File: config.mk
export PLATFORM = asap7
export DESIGN_NAME = ncpu32k_exc_ctrl
export DESIGN_NICKNAME = d
export VERILOG_FILES = /design/src/rtl/ncpu32k_exc_pkg.sv /design/src/rtl/ncpu32k_exc_prio.sv /design/src/rtl/ncpu32k_exc_ctrl.sv
export SDC_FILE = /design/constraint.sdc
export NUM_CORES = 1
export LEC_CHECK = 0
export ABC_AREA = 1
export CAP_MARGIN = 20
export CORE_MARGIN = 1
export CORE_UTILIZATION = 63
export CORNER = TC
export DETAILED_ROUTE_END_ITERATION = 6
export DONT_BUFFER_PORTS = 1
export GPL_TIMING_DRIVEN = 0
export PLACE_DENSITY = 0.79
export SYNTH_ARGS = -nofsm -noshare
export SYNTH_HDL_FRONTEND = slang
export SYNTH_HIERARCHICAL = 1
export SYNTH_MINIMUM_KEEP_SIZE = 0
export SYNTH_SLANG_ARGS = --single-unit
export TNS_END_PERCENT = 50
File: constraint.sdc
# times in ps, capacitances in fF
create_clock -name clk -period 400 [get_ports clk]
set_input_delay 40 -clock clk [delete_from_list [all_inputs] [get_ports clk]]
set_output_delay 40 -clock clk [all_outputs]
set_load 1 [all_outputs]
File: src/rtl/ncpu32k_exc_pkg.sv
// ncpu32k_exc_pkg
// Shared definitions for the exception/interrupt sequencer: cause codes,
// PSR bit positions, sequencer state encoding and the vector spacing.
// No ports (package).
package ncpu32k_exc_pkg;

   // Cause codes; a lower code has higher priority
   localparam logic [3:0] CauseNone     = 4'd0;
   localparam logic [3:0] CauseItlbMiss = 4'd1;
   localparam logic [3:0] CauseIpf      = 4'd2;
   localparam logic [3:0] CauseIllegal  = 4'd3;
   localparam logic [3:0] CauseSyscall  = 4'd4;
   localparam logic [3:0] CauseDtlbMiss = 4'd5;
   localparam logic [3:0] CauseDpf      = 4'd6;
   localparam logic [3:0] CauseAlign    = 4'd7;
   localparam logic [3:0] CauseIrq      = 4'd8;

   // PSR bit positions
   localparam int unsigned PsrCc   = 0;
   localparam int unsigned PsrRm   = 4;
   localparam int unsigned PsrIre  = 5;
   localparam int unsigned PsrImme = 6;
   localparam int unsigned PsrDmme = 7;

   // Vectors are spaced 64 bytes apart
   localparam int unsigned VectShift = 6;

   typedef enum logic [1:0] {
      StIdle,
      StEnter,
      StRestore,
      StFlush
   } exc_state_e;

   // Data-side causes carry a faulting load/store address
   function automatic logic cause_has_lsa(input logic [3:0] cause);
      return (cause >= CauseDtlbMiss) && (cause <= CauseAlign);
   endfunction

endpackage

File: src/rtl/ncpu32k_exc_prio.sv
// ncpu32k_exc_prio
// Combinational priority encoder: picks the lowest-numbered synchronous
// exception, falling back to IRQ only when no exception is pending.
// Ports:
//   exc    in  7  exception request bits, bit n maps to cause n+1
//   irq_ok in  1  IRQ already qualified (enabled, committing, no exc/eret)
//   cause  out 4  selected cause code (0 when none)
//   valid  out 1  a cause was selected
module ncpu32k_exc_prio
   import ncpu32k_exc_pkg::*;
(
   input  logic [6:0] exc,
   input  logic       irq_ok,
   output logic [3:0] cause,
   output logic       valid
);

   always_comb begin
      cause = CauseNone;
      // Scan high to low so the lowest set bit is written last and wins
      for (int i = 6; i >= 0; i--) begin
         if (exc[i]) begin
            cause = 4'(i + 1);
         end
      end
      if ((exc == 7'd0) && irq_ok) begin
         cause = CauseIrq;
      end
      valid = (cause != CauseNone);
   end

endmodule

File: src/rtl/ncpu32k_exc_ctrl.sv
// ncpu32k_exc_ctrl
// Exception/interrupt sequencer in front of the PSR/MSR register block.
// Detects exceptions, IRQs and ERET at commit, drives the one-cycle MSR
// writes, then requests a pipeline flush and stalls commit until it is acked.
// Ports:
//   clk, rst_n                clock, asynchronous active-low reset
//   commit_*                  committing instruction: valid, pc, lsa, exc, eret
//   irq                       level interrupt request
//   msr_psr/epsr/epc          current MSR values
//   msr_exp_ent               exception entry strobe
//   msr_{epsr,epc,elsa}_*     EPSR/EPC/ELSA write data and strobes
//   msr_psr_*_nxt/_we         PSR field restore on ERET
//   commit_stall              holds commit while sequencing
//   flush_req/flush_pc        pipeline flush request and redirect target
//   flush_ack                 flush complete
//   exc_cause                 last taken cause
module ncpu32k_exc_ctrl
   import ncpu32k_exc_pkg::*;
#(
   parameter logic [31:0] VECT_BASE = 32'h0000_0000,
   parameter int unsigned PSR_DW    = 10
) (
   input  logic              clk,
   input  logic              rst_n,
   input  logic              commit_valid,
   input  logic [31:0]       commit_pc,
   input  logic [31:0]       commit_lsa,
   input  logic [6:0]        commit_exc,
   input  logic              commit_eret,
   input  logic              irq,
   input  logic [PSR_DW-1:0] msr_psr,
   input  logic [PSR_DW-1:0] msr_epsr,
   input  logic [31:0]       msr_epc,
   output logic              msr_exp_ent,
   output logic [PSR_DW-1:0] msr_epsr_nxt,
   output logic              msr_epsr_we,
   output logic [31:0]       msr_epc_nxt,
   output logic              msr_epc_we,
   output logic [31:0]       msr_elsa_nxt,
   output logic              msr_elsa_we,
   output logic              msr_psr_cc_nxt,
   output logic              msr_psr_cc_we,
   output logic              msr_psr_rm_nxt,
   output logic              msr_psr_rm_we,
   output logic              msr_psr_ire_nxt,
   output logic              msr_psr_ire_we,
   output logic              msr_psr_imme_nxt,
   output logic              msr_psr_imme_we,
   output logic              msr_psr_dmme_nxt,
   output logic              msr_psr_dmme_we,
   output logic              commit_stall,
   output logic              flush_req,
   output logic [31:0]       flush_pc,
   input  logic              flush_ack,
   output logic [3:0]        exc_cause
);

   exc_state_e        state_q, state_d;
   logic [3:0]        cause_q;
   logic [PSR_DW-1:0] psr_q;
   logic [31:0]       epc_q;
   logic [31:0]       lsa_q;
   logic [31:0]       tgt_q;

   logic              irq_ok;
   logic [3:0]        det_cause;
   logic              det_valid;
   logic              take_exc;
   logic              take_eret;
   logic [31:0]       vec_pc;

   assign irq_ok = irq & msr_psr[PsrIre] & commit_valid & (commit_exc == 7'd0) & ~commit_eret;

   ncpu32k_exc_prio u_prio (
      .exc    (commit_exc),
      .irq_ok (irq_ok),
      .cause  (det_cause),
      .valid  (det_valid)
   );

   assign take_exc  = (state_q == StIdle) & commit_valid & det_valid;
   assign take_eret = (state_q == StIdle) & commit_valid & commit_eret & (commit_exc == 7'd0);
   assign vec_pc    = VECT_BASE + (32'(cause_q) << VectShift);
   assign exc_cause = cause_q;

   // State register
   always_ff @(posedge clk or negedge rst_n) begin
      if (!rst_n) begin
         state_q <= StIdle;
      end else begin
         state_q <= state_d;
      end
   end

   // Snapshot and redirect-target registers
   always_ff @(posedge clk or negedge rst_n) begin
      if (!rst_n) begin
         cause_q <= CauseNone;
         psr_q   <= '0;
         epc_q   <= '0;
         lsa_q   <= '0;
         tgt_q   <= '0;
      end else begin
         if (take_exc) begin
            cause_q <= det_cause;
            psr_q   <= msr_psr;
            // Syscall returns past itself; everything else re-executes
            epc_q   <= (det_cause == CauseSyscall) ? commit_pc + 32'd4 : commit_pc;
            lsa_q   <= commit_lsa;
         end
         // Hold the redirect target so flush_pc stays stable during FLUSH
         if (state_q == StEnter) begin
            tgt_q <= vec_pc;
         end else if (state_q == StRestore) begin
            tgt_q <= msr_epc;
         end
      end
   end

   // Next-state logic
   always_comb begin
      state_d = state_q;
      unique case (state_q)
         StIdle: begin
            if (take_exc) begin
               state_d = StEnter;
            end else if (take_eret) begin
               state_d = StRestore;
            end
         end
         StEnter, StRestore: state_d = flush_ack ? StIdle : StFlush;
         StFlush: begin
            if (flush_ack) begin
               state_d = StIdle;
            end
         end
         default: state_d = StIdle;
      endcase
   end

   // Output logic; data outputs are zero unless their strobe is active
   always_comb begin
      msr_exp_ent      = 1'b0;
      msr_epsr_nxt     = '0;
      msr_epsr_we      = 1'b0;
      msr_epc_nxt      = '0;
      msr_epc_we       = 1'b0;
      msr_elsa_nxt     = '0;
      msr_elsa_we      = 1'b0;
      msr_psr_cc_nxt   = 1'b0;
      msr_psr_cc_we    = 1'b0;
      msr_psr_rm_nxt   = 1'b0;
      msr_psr_rm_we    = 1'b0;
      msr_psr_ire_nxt  = 1'b0;
      msr_psr_ire_we   = 1'b0;
      msr_psr_imme_nxt = 1'b0;
      msr_psr_imme_we  = 1'b0;
      msr_psr_dmme_nxt = 1'b0;
      msr_psr_dmme_we  = 1'b0;
      commit_stall     = 1'b0;
      flush_req        = 1'b0;
      flush_pc         = '0;
      unique case (state_q)
         StEnter: begin
            msr_exp_ent  = 1'b1;
            msr_epsr_we  = 1'b1;
            msr_epsr_nxt = psr_q;
            msr_epc_we   = 1'b1;
            msr_epc_nxt  = epc_q;
            if (cause_has_lsa(cause_q)) begin
               msr_elsa_we  = 1'b1;
               msr_elsa_nxt = lsa_q;
            end
            commit_stall = 1'b1;
            flush_req    = 1'b1;
            flush_pc     = vec_pc;
         end
         StRestore: begin
            msr_psr_cc_we    = 1'b1;
            msr_psr_cc_nxt   = msr_epsr[PsrCc];
            msr_psr_rm_we    = 1'b1;
            msr_psr_rm_nxt   = msr_epsr[PsrRm];
            msr_psr_ire_we   = 1'b1;
            msr_psr_ire_nxt  = msr_epsr[PsrIre];
            msr_psr_imme_we  = 1'b1;
            msr_psr_imme_nxt = msr_epsr[PsrImme];
            msr_psr_dmme_we  = 1'b1;
            msr_psr_dmme_nxt = msr_epsr[PsrDmme];
            commit_stall     = 1'b1;
            flush_req        = 1'b1;
            flush_pc         = msr_epc;
         end
         StFlush: begin
            commit_stall = 1'b1;
            flush_req    = 1'b1;
            flush_pc     = tgt_q;
         end
         default: ;
      endcase
   end

endmodule

File: asap7_excerpts/config.mk
# From asap7/config.mk (excerpt)
# The design's config.mk overrides what is set with ?=.
export DONT_USE_CELLS          = *x1p*_ASAP7* *xp*_ASAP7*
export DONT_USE_CELLS          += SDF* ICG*
export IO_PLACER_H             ?= M4
export IO_PLACER_V             ?= M5
export PLACE_DENSITY ?= 0.60
export MIN_ROUTING_LAYER       ?= M2
export MIN_CLK_ROUTING_LAYER   ?= M4
export MAX_ROUTING_LAYER       ?= M7
File: asap7_excerpts/tech.lef
# From asap7/lef/asap7_tech_1x_201209.lef (excerpt)
LAYER M2
  TYPE ROUTING ;
  DIRECTION HORIZONTAL ;
  WIDTH 0.018 ;
  PITCH 0.045 0.036 ;
END M2
LAYER M3
  TYPE ROUTING ;
  DIRECTION VERTICAL ;
  PITCH 0.036 ;
  WIDTH 0.018 ;
END M3
LAYER M4
  TYPE ROUTING ;
  DIRECTION HORIZONTAL ;
  PITCH 0.048 ;
  WIDTH 0.024 ;
END M4
LAYER M5
  TYPE ROUTING ;
  DIRECTION VERTICAL ;
  PITCH 0.048 ;
  WIDTH 0.024 ;
END M5
LAYER M6
  TYPE ROUTING ;
  DIRECTION HORIZONTAL ;
  PITCH 0.064 ;
  WIDTH 0.032 ;
END M6
LAYER M7
  TYPE ROUTING ;
  DIRECTION VERTICAL ;
  PITCH 0.064 ;
  WIDTH 0.032 ;
  TYPE ROUTING ;
  DIRECTION VERTICAL ;
END M7
# From asap7/lef/asap7sc7p5t_28_R_1x_220121a.lef (excerpt)
SITE asap7sc7p5t
  CLASS CORE ;
  SIZE 0.054 BY 0.270 ;
END asap7sc7p5t
File: asap7_excerpts/setRC.tcl
# From asap7/setRC.tcl (excerpt)
# kohm/um and fF/um, for estimates until the routed wires are extracted.
set_layer_rc -layer M2 -resistance 4.62311E-02 -capacitance 1.84542E-01
set_layer_rc -layer M3 -resistance 3.63251E-02 -capacitance 1.53955E-01
set_layer_rc -layer M4 -resistance 2.03083E-02 -capacitance 1.89434E-01
set_layer_rc -layer M5 -resistance 1.93005E-02 -capacitance 1.71593E-01
set_layer_rc -layer M6 -resistance 1.18619E-02 -capacitance 1.76146E-01
set_layer_rc -layer M7 -resistance 1.25311E-02 -capacitance 1.47030E-01
set_wire_rc -signal -resistance 3.23151E-02 -capacitance 1.73323E-01
set_wire_rc -clock -resistance 5.13971E-02 -capacitance 1.44549E-01
File: asap7_excerpts/cells.lib
/* Parts of the Liberty data used for synthesis and timing (excerpt, values as in the source).
   Cells: for some kinds of gate, the type with the most total area after synthesis. It also covers
   part of the worst setup path after synthesis. Some of that path's arcs have their delay table, in
   full. Further tables are examples, with their first few index points only. All files have the
   units and conditions of the first. Everything else is left out. */
/* asap7/lib/NLDM/asap7sc7p5t_AO_RVT_TT_nldm_211120.lib.gz */
library (asap7sc7p5t_AO_RVT_TT_nldm_211120) {
  delay_model : table_lookup;
  capacitive_load_unit (1,ff);
  leakage_power_unit : "1pW";
  time_unit : "1ps";
  voltage_unit : "1V";
  input_threshold_pct_fall : 50;
  input_threshold_pct_rise : 50;
  nom_temperature : 25;
  nom_voltage : 0.7;
  output_threshold_pct_fall : 50;
  output_threshold_pct_rise : 50;
  slew_lower_threshold_pct_fall : 10;
  slew_lower_threshold_pct_rise : 10;
  slew_upper_threshold_pct_fall : 90;
  slew_upper_threshold_pct_rise : 90;
  operating_conditions (PVT_0P7V_25C) {
    process : 1;
    temperature : 25;
    voltage : 0.7;
  }
  cell (AO21x1_ASAP7_75t_R) {
    area : 0.08748;
    leakage_power () {
      value : 121.333;
    }
    pin (Y) {
      direction : output;
      function : "(A1 * A2) + (B)";
    }
    pin (A1) {
      direction : input;
      capacitance : 0.556025;
      rise_capacitance : 0.556025;
      fall_capacitance : 0.547479;
    }
    pin (A2) {
      direction : input;
      capacitance : 0.57002;
      rise_capacitance : 0.57002;
      fall_capacitance : 0.56961;
    }
    pin (B) {
      direction : input;
      capacitance : 0.570737;
      rise_capacitance : 0.56451;
      fall_capacitance : 0.570737;
    }
  }
}
/* asap7/lib/NLDM/asap7sc7p5t_INVBUF_RVT_TT_nldm_220122.lib.gz */
library (asap7sc7p5t_INVBUF_RVT_TT_nldm_211120) {
  cell (INVx1_ASAP7_75t_R) {
    area : 0.04374;
    leakage_power () {
      value : 51.1588;
    }
    pin (Y) {
      direction : output;
      function : "!A";
    }
    pin (A) {
      direction : input;
      capacitance : 0.619928;
      rise_capacitance : 0.619928;
      fall_capacitance : 0.619647;
    }
  }
}
/* asap7/lib/NLDM/asap7sc7p5t_SEQ_RVT_TT_nldm_220123.lib */
library (asap7sc7p5t_SEQ_RVT_TT_nldm_220123) {
  power_lut_template (passive_power_template_7x1) {
    variable_1 : input_transition_time;
  }
  cell (DFFASRHQNx1_ASAP7_75t_R) {
    area : 0.37908;
    leakage_power () {
      value : 288.555;
    }
    pin (QN) {
      direction : output;
      function : "IQN";
    }
    pin (CLK) {
      direction : input;
      capacitance : 0.462899;
      rise_capacitance : 0.462899;
      fall_capacitance : 0.461096;
      internal_power () {
        when : "(!D * !RESETN * !SETN * !QN)";
        rise_power (passive_power_template_7x1) {
          index_1 ("5, 10, 20");
          values ( \
            "0.267014, 0.264108, 0.259228" \
          );
        }
      }
    }
    pin (D) {
      direction : input;
      capacitance : 0.561679;
      rise_capacitance : 0.561679;
      fall_capacitance : 0.558755;
    }
    pin (RESETN) {
      direction : input;
      capacitance : 0.73979;
      rise_capacitance : 0.73979;
      fall_capacitance : 0.737324;
    }
    pin (SETN) {
      direction : input;
      capacitance : 1.07945;
      rise_capacitance : 1.07724;
      fall_capacitance : 1.07945;
    }
    ff (IQN,IQNN) {
      clear : "!SETN";
      clocked_on : "CLK";
      next_state : "!D";
      preset : "!RESETN";
    }
  }
}
/* asap7/lib/NLDM/asap7sc7p5t_SIMPLE_RVT_TT_nldm_211120.lib.gz */
library (asap7sc7p5t_SIMPLE_RVT_TT_nldm_211120) {
  lu_table_template (delay_template_7x7_x1) {
    variable_1 : input_net_transition;
    variable_2 : total_output_net_capacitance;
  }
  cell (AND4x1_ASAP7_75t_R) {
    area : 0.10206;
    pin (Y) {
      direction : output;
      function : "(A * B * C * D)";
      timing () {
        related_pin : "A";
        timing_sense : positive_unate;
        timing_type : combinational;
        cell_rise (delay_template_7x7_x1) {
          index_1 ("5, 10, 20, 40, 80, 160, 320");
          index_2 ("0.72, 1.44, 2.88, 5.76, 11.52, 23.04, 46.08");
          values ( \
            "26.4162, 30.5538, 37.5555, 49.8117, 72.9478, 118.481, 209.32", \
            "27.5484, 31.7214, 38.6715, 50.9295, 74.0567, 119.622, 210.427", \
            "30.1695, 34.3027, 41.2806, 53.5437, 76.6847, 122.23, 213.064", \
            "35.3455, 39.5415, 46.5247, 58.8428, 82.0134, 127.564, 218.403", \
            "42.5399, 46.7576, 53.8977, 66.5194, 89.9489, 135.52, 226.378", \
            "53.2209, 57.5079, 64.6794, 77.1649, 100.572, 146.763, 237.737", \
            "67.9885, 72.8673, 80.2046, 92.7084, 116.077, 162.231, 253.796" \
          );
        }
      }
    }
    pin (A) {
      direction : input;
      capacitance : 0.59462;
      rise_capacitance : 0.593463;
      fall_capacitance : 0.59462;
    }
    pin (B) {
      direction : input;
      capacitance : 0.552521;
      rise_capacitance : 0.552521;
      fall_capacitance : 0.541169;
    }
    pin (C) {
      direction : input;
      capacitance : 0.549304;
      rise_capacitance : 0.549304;
      fall_capacitance : 0.53609;
    }
    pin (D) {
      direction : input;
      capacitance : 0.567779;
      rise_capacitance : 0.567779;
      fall_capacitance : 0.554802;
    }
  }
  cell (NOR2x1_ASAP7_75t_R) {
    area : 0.08748;
    leakage_power () {
      value : 82.0628;
    }
    pin (Y) {
      direction : output;
      function : "(!A * !B)";
    }
    pin (A) {
      direction : input;
      capacitance : 1.00136;
      rise_capacitance : 0.963743;
      fall_capacitance : 1.00136;
    }
    pin (B) {
      direction : input;
      capacitance : 1.01718;
      rise_capacitance : 1.01718;
      fall_capacitance : 1.01471;
    }
  }
  cell (NOR2x2_ASAP7_75t_R) {
    area : 0.1458;
    pin (Y) {
      direction : output;
      function : "(!A * !B)";
      timing () {
        related_pin : "B";
        timing_sense : negative_unate;
        timing_type : combinational;
        cell_fall (delay_template_7x7_x1) {
          index_1 ("5, 10, 20, 40, 80, 160, 320");
          index_2 ("1.44, 2.88, 5.76, 11.52, 23.04, 46.08, 92.16");
          values ( \
            "7.57852, 10.0167, 14.8267, 24.2517, 43.0262, 80.4816, 155.398", \
            "9.17407, 11.6296, 16.5004, 25.9813, 44.7766, 82.1907, 157.094", \
            "11.8038, 14.945, 20.0166, 29.4381, 48.2054, 85.619, 160.568", \
            "15.4181, 19.7415, 26.3428, 36.6075, 55.2911, 92.6431, 167.442", \
            "20.3562, 26.1443, 35.2838, 48.8873, 69.9344, 107.437, 181.927", \
            "27.1927, 35.0518, 47.4939, 66.1956, 94.2054, 136.107, 210.979", \
            "36.7279, 47.3142, 63.9741, 89.743, 127.333, 184.934, 269.099" \
          );
        }
      }
    }
    pin (A) {
      direction : input;
      capacitance : 1.93079;
      rise_capacitance : 1.86264;
      fall_capacitance : 1.93079;
    }
    pin (B) {
      direction : input;
      capacitance : 2.05083;
      rise_capacitance : 2.05083;
      fall_capacitance : 2.04352;
    }
  }
}
Word-level counts from Yosys, hierarchy flattened

Cells that the tools add are included.

Bits of input ports: 129
Word-level logic and storage cells: 64
Flip-flop bits (word level): 112
Output and inout port bits: 126

Muxes and demuxes: 31
Reductions and logical operators: 9
Equal/unequal tests: 6
Magnitude comparators: 2
Add/sub/neg operators: 1
Bitwise gates (word level): 9

Operators by type and width:

| operator                | count |
|---|---|
| $mux W32                | 6 |
| $pmux W32 S3            | 1 |
| $add A32 B3 Y32 const B | 1 |
| $mux W3                 | 7 |
| $mux W1                 | 10 |
| $mux W10                | 1 |
| $and A1 B1 Y1           | 8 |
| $mux W2                 | 4 |
| $logic_not A7 Y1        | 1 |
| $pmux W2 S3             | 1 |
| $eq A2 B2 Y1 const B    | 2 |
| $eq A4 B3 Y1 const B    | 1 |
| $ge A4 B3 Y1 const B    | 1 |
| $le A4 B3 Y1 const B    | 1 |
| $mux W4                 | 1 |
| $reduce_bool A4 Y1      | 1 |
| $ne A3 B3 Y1 const B    | 1 |
| $reduce_or A3 Y1        | 1 |
| $eq A2 B1 Y1 const B    | 1 |
| $logic_and A1 B1 Y1     | 2 |
| $logic_not A2 Y1        | 1 |
| $ne A2 B2 Y1 const B    | 1 |
| $reduce_and A2 Y1       | 1 |
| $reduce_bool A2 Y1      | 1 |
| other kinds (2)         | 2 |

Longest topological paths before layout

Word-level depth: 12
Gate-level depth with buffers: 16
Gate-level depth less buffers: 16

Modules after synthesis

Netlist, hierarchy kept.

Modules (own cells, without submodules):

| module           | instances | seq. area each (µm²) | cells an instance | area each (µm²) |
|---|---|---|---|---|
| ncpu32k_exc_ctrl | 1         | 42.457               | 751               | 99.917 |
| ncpu32k_exc_prio | 1         | 0.000                | 25                | 2.552 |

Least setup slack after synthesis

Ideal clock, no wire load.

Path kind: in2reg
Start point: in commit_exc[6]
End point: reg epc_q[25]
Path buffers: 0
Library setup time: 26.7 ps
Cell stages on the path: 15
Data required time: 373.3 ps
Slack: 37.4 ps
Arrival: 336.0 ps
Cell sequence: OR4x1 > NOR2x1 > AND4x1 > INVx1 > NOR2x1 > NAND2x1 > NOR2x2 > NOR2x2 > NAND2x2 > INVx4 > NAND2x2 > NOR2x2 > AND2x2 > XOR2x2 > OAI21x1

Elaborated cells between the ends (all ways): 16
Those cells by class: eq/ne (1); mux (9); bitwise (3); reduce/logical (3)

RTL lines:

| what                                                      | line                                            | text |
|---|---|---|
| start, declared                                           | ncpu32k_exc_ctrl.sv:28                          | `input logic [6:0] commit_exc,` |
| $logic_not A7 Y1 *                                        | ncpu32k_exc_ctrl.sv:72                          | `assign irq_ok = irq & msr_psr[PsrIre] & commit_valid & (commit_exc == 7'd0) & ~commit_eret;` |
| $and A1 B1 Y1 * (2 in a row)                              | ncpu32k_exc_ctrl.sv:72                          |  |
| net irq_ok                                                | ncpu32k_exc_ctrl.sv:65                          | `logic irq_ok;` |
| $logic_and A1 B1 Y1 *                                     | ncpu32k_exc_prio.sv:26                          | `if ((exc == 7'd0) && irq_ok) begin` |
| $mux W4 *                                                 | ncpu32k_exc_prio.sv:26                          |  |
| net det_cause[3]                                          | ncpu32k_exc_ctrl.sv:66                          | `logic [3:0] det_cause;` |
| $eq A4 B3 Y1 / $reduce_bool A4 Y1 (equally long branches) | ncpu32k_exc_ctrl.sv:108, ncpu32k_exc_prio.sv:29 |  |
| $mux W32 / $and A1 B1 Y1 (equally long branches)          | ncpu32k_exc_ctrl.sv:108, ncpu32k_exc_ctrl.sv:81 |  |
| end signal, assigned                                      | ncpu32k_exc_ctrl.sv:108                         | `epc_q <= (det_cause == CauseSyscall) ? commit_pc + 32'd4 : commit_pc;` |
| end, declared                                             | ncpu32k_exc_ctrl.sv:61                          | `logic [31:0] epc_q;` |

Mark *: on every way through the listed nets, which the timed path passes. The rest lies on a longest branch.
A chain may end at the register's enable or synchronous reset.

Worst setup path in the final report

Start point: reg state_q[1]
End point: out flush_pc[30]

Word-level cells in the longest chain between the ends: 2
Elaborated cells between the ends (all ways): 4
Those cells by class: eq/ne (3); mux (1)

Ends and longest elaborated chain:

| what                                                | line                    | text |
|---|---|---|
| start, declared                                     | ncpu32k_exc_ctrl.sv:58  | `exc_state_e state_q, state_d;` |
| start signal, assigned                              | ncpu32k_exc_ctrl.sv:89  | `state_q <= StIdle;` |
| start signal, assigned                              | ncpu32k_exc_ctrl.sv:91  | `state_q <= state_d;` |
| $eq A2 B2 Y1 / $eq A2 B1 Y1 (equally long branches) | ncpu32k_exc_ctrl.sv:163 | `unique case (state_q)` |
| $pmux W32 S3 *                                      | ncpu32k_exc_ctrl.sv:163 |  |
| end, declared                                       | ncpu32k_exc_ctrl.sv:53  | `output logic [31:0] flush_pc,` |

Mark *: on every way between the ends. The rest lies on a longest branch, timed or not.

Use of the excerpt's cells after synthesis

Cells by type:

| cell             | count | area of all instances (µm²) |
|---|---|---|
| DFFASRHQNx1      | 112   | 42.457 |
| NOR2x1           | 113   | 9.885 |
| AO21x1           | 72    | 6.299 |
| INVx1            | 122   | 5.336 |
| NOR2x2           | 14    | 2.041 |
| AND4x1           | 6     | 0.612 |
| other types (32) | 337   | 35.838 |
| all cells        | 776   | 102.468 |

Worst setup path after synthesis, arc by arc

Ideal clock, no wire load.

Path kind: in2reg
Arrival at the input port: 40.0 ps

Arcs:

| cell    | pins    | edge in and out | input slew (ps) | output load (fF) | arc delay (ps) |
|---|---|---|---|---|---|
| OR4x1   | D -> Y  | fall -> fall    | 0.0             | 1.00             | 37.3 |
| NOR2x1  | A -> Y  | fall -> rise    | 16.1            | 1.58             | 16.2 |
| AND4x1  | A -> Y  | rise -> rise    | 19.8            | 0.62             | 29.5 |
| INVx1   | A -> Y  | rise -> fall    | 13.9            | 1.01             | 9.8 |
| NOR2x1  | B -> Y  | fall -> rise    | 10.5            | 0.99             | 11.0 |
| NAND2x1 | B -> Y  | rise -> fall    | 13.9            | 2.04             | 13.2 |
| NOR2x2  | B -> Y  | fall -> rise    | 17.1            | 4.92             | 19.2 |
| NOR2x2  | A -> Y  | rise -> fall    | 27.1            | 5.83             | 23.8 |
| NAND2x2 | B -> Y  | fall -> rise    | 28.1            | 6.54             | 27.3 |
| INVx4   | A -> Y  | rise -> fall    | 37.8            | 7.02             | 18.4 |
| NAND2x2 | A -> Y  | fall -> rise    | 20.5            | 2.05             | 17.1 |
| NOR2x2  | B -> Y  | rise -> fall    | 18.3            | 2.44             | 13.4 |
| AND2x2  | B -> Y  | fall -> fall    | 18.8            | 0.92             | 22.8 |
| XOR2x2  | A -> Y  | fall -> fall    | 8.3             | 0.95             | 25.9 |
| OAI21x1 | A2 -> Y | fall -> rise    | 10.3            | 0.56             | 11.1 |

Arrival: 336.0 ps
Data required time: 373.3 ps
Slack: 37.4 ps

==> metrics.cfg <==
[finish]
nets = 1231
fillers = 726
drive_gt1_share_pct = 32.7
area_delta_synth_final_pct = 23.6
final_area_sq_um = 127
n_antenna_cell = 0

[global_route]
grt_usage_pct = 14.2
grt_pass1_wl_um = 3930
use_m2_pct = 28.3
grt_max_degree = 113
m3_usage_pct = 30.1
overflow = 0
grt_busiest_layer = M3
grt_pass1_vias = 7959
m4_usage_pct = 4.85

[logic_synthesis]
synthDistinctLibCells = 38
synth_ff_type = DFFASRHQNx1
yosysSeqAreaShare_pct = 41.4
synth_seq_cells = 112
synth_area_per_cell_sq_um = 0.132
ys_warn_count = 33
synthArstFlopShare_pct = 100
synthesis.area_sq_um = 102
synthCells = 776

[cts]
clock_latency_ps = 66
numClockSinks = 112
numCtsBuffers = 9
cts-root-buf = BUFx4
clockBufferDepth = 2
cts_tree = built
cts.hold.buffers_added = 191
htree_levels = 3
cts_setup_buffers = 0
clk_pin_slew_worst_paths_ps = 33

[sta]
relSlewSlack_pct = -36.7
finalSetupViolCount = 0
finalSetupTns_ps = 0
clock.fmax_mhz = 2620
period_needed_ps = 381
rsz0062_at_grt = false
hold_viol = 1
skew_ps = 4.90
finalWorstSetupSlack_ps = 18.8
tightest_slew_ps = 437
holdWs_ps = -2.08
finalMaxSlewViolations = 69
fin_crit_sh_pct = 95.3

[job]
cap_violations = 0

[pwr]
powerDensity_nw_per_um2 = 13900
vdd_drop_max_v = 0.00476
power_leakage_uw = 0.0823
p_total_uw = 1760

[die]
die-height_um = 14.8
core_area_sq_um = 158
num_io_pins = 255
rows = 46
initial_utilization_pct = 65.0
dieArea_sq_um = 218
die-width_um = 14.8

[setup_path]
critPathArrivalTime_ps = 341
path_max_fanout = 10
required_ps = 360
timing.reg2reg.setup_slack_ps = 102
worstSetupPathType = reg -> out
start_kind = register
cp-end-kind = output port

[detailed_routing]
drtPass1Iterations = 3
vias = 8219
vias_per_cell = 6.86
drc = 0
wl_per_cell_um = 2.13
drt_iter0_markers = 168
ant_nets = 0
drt_wl_total_um = 2550

[place]
dp.final_hpwl_um = 1830
placed_area_sq_um = 110
dpl_worst_slack_ps = 15.2
portBuffers = 0
routabilityCongestion = 0.613

[outcome]
failed_checks = hold timing, slew limit
status = complete, but fails checks

[worst_hold_path]
worstHoldPathType = in -> async

placed cells by master (no fill, tap or decap), types with 3 or more instances in the layout:
cell type and count:
AOI21x1 6, AO22x1 31, NAND2x1 59, AND4x1 6, XOR2x2 9, BUFx2 232
BUFx4f 3, NOR2x2 14, INVx1 122, BUFx4 9, AND3x1 35, NAND3x1 12
NOR3x1 6, OA21x2 4, OAI21x1 20, AO32x1 28, BUFx3 15, INVx2 5
NOR2x1 113, AO21x1 72, XNOR2x2 9, DFFASRHQNx1 112, TIEHIx1 112, BUFx6f 3
AND2x2 41, NAND2x2 4, OR3x1 5
path summary, 6_finish.rpt:
| check | start | endpoint | cells after the start |
|---|---|---|---|
| min | rst_n | psr_q[6] | 3 |
| max | state_q[1] | flush_pc[30] | 5 |
| min in group clk | msr_psr[2] | psr_q[2] | 3 |
| max in group asynchronous | rst_n | tgt_q[4] | 3 |
| min reg2reg | epc_q[15] | epc_q[15] | 1 |
| max reg2reg | state_q[1] | epc_q[4] | 8 |
stage by stage:
step,utilization (%),instances
CTS,79.8,1185
floorplan,-,887
detailed placement,69.8,979
finish,80.4,1198
global route,80.4,1198
global placement,69.8,979
critical path: stages (launching register included):
cell and delay [ps]:
DFFASRHQNx1 82, INVx2 30, NOR2x2 28, INVx1 43, BUFx2 53, AO32x1 36
logic make-up after synthesis:
group / synth area share (%)
AO/OA/AOI/OAI: 17.4
XOR/XNOR: 2.99
buffers and inverters: 9.69
flip-flops: 41.4
other: 0.0427
AND/OR/NAND/NOR: 28.5
cell usage after synthesis (9+ instances only):
cell	count	area, sq um
AO32x1	28	3.27
OAI21x1	20	2.33
XNOR2x2	9	1.44
BUFx2	28	2.04
AO22x1	31	4.07
XOR2x2	9	1.44
AO21x1	72	6.30
NAND2x1	59	5.16
NOR2x2	14	2.04
BUFx3	15	1.31
AND3x1	35	3.06
AND2x2	41	3.59
INVx1	122	5.34
DFFASRHQNx1	112	42.5
NAND3x1	12	1.92
NOR2x1	113	9.89
where the power goes:
group | internal (uW) | switching (uW)
logic | 451 | 492
registers | 543 | 94.2
clock network | 66.9 | 109
total | 1060 | 695
registers in the layout (all words and copies together), names as in the netlist:
register,cells
psr_q,10
tgt_q,32
state_q,2
epc_q,32
lsa_q,32
exc_cause,4
per-layer routing:
layer  wire length (um)  vias up
M7                    0        -
M6                    0        0
M5                  205        4
M4                  370      175
M3                 1260      782
M2                  715     4237
M1                    -     3021
cell type report:
cell class / instances / area, sq um / area share [%]
well taps: 92 / 2.68 / 2.12
clock buffers: 12 / 1.37 / 1.08
repair buffers: 204 / 15.0 / 11.8
multi-input cells: 485 / 50.0 / 39.5
flip-flops and latches: 112 / 42.5 / 33.5
tie cells: 112 / 4.90 / 3.87
inverters: 129 / 5.79 / 4.57
clock inverters: 3 / 0.306 / 0.242
plain buffers: 49 / 4.14 / 3.27
No activity file was read; power rests on OpenSTA's default activity.
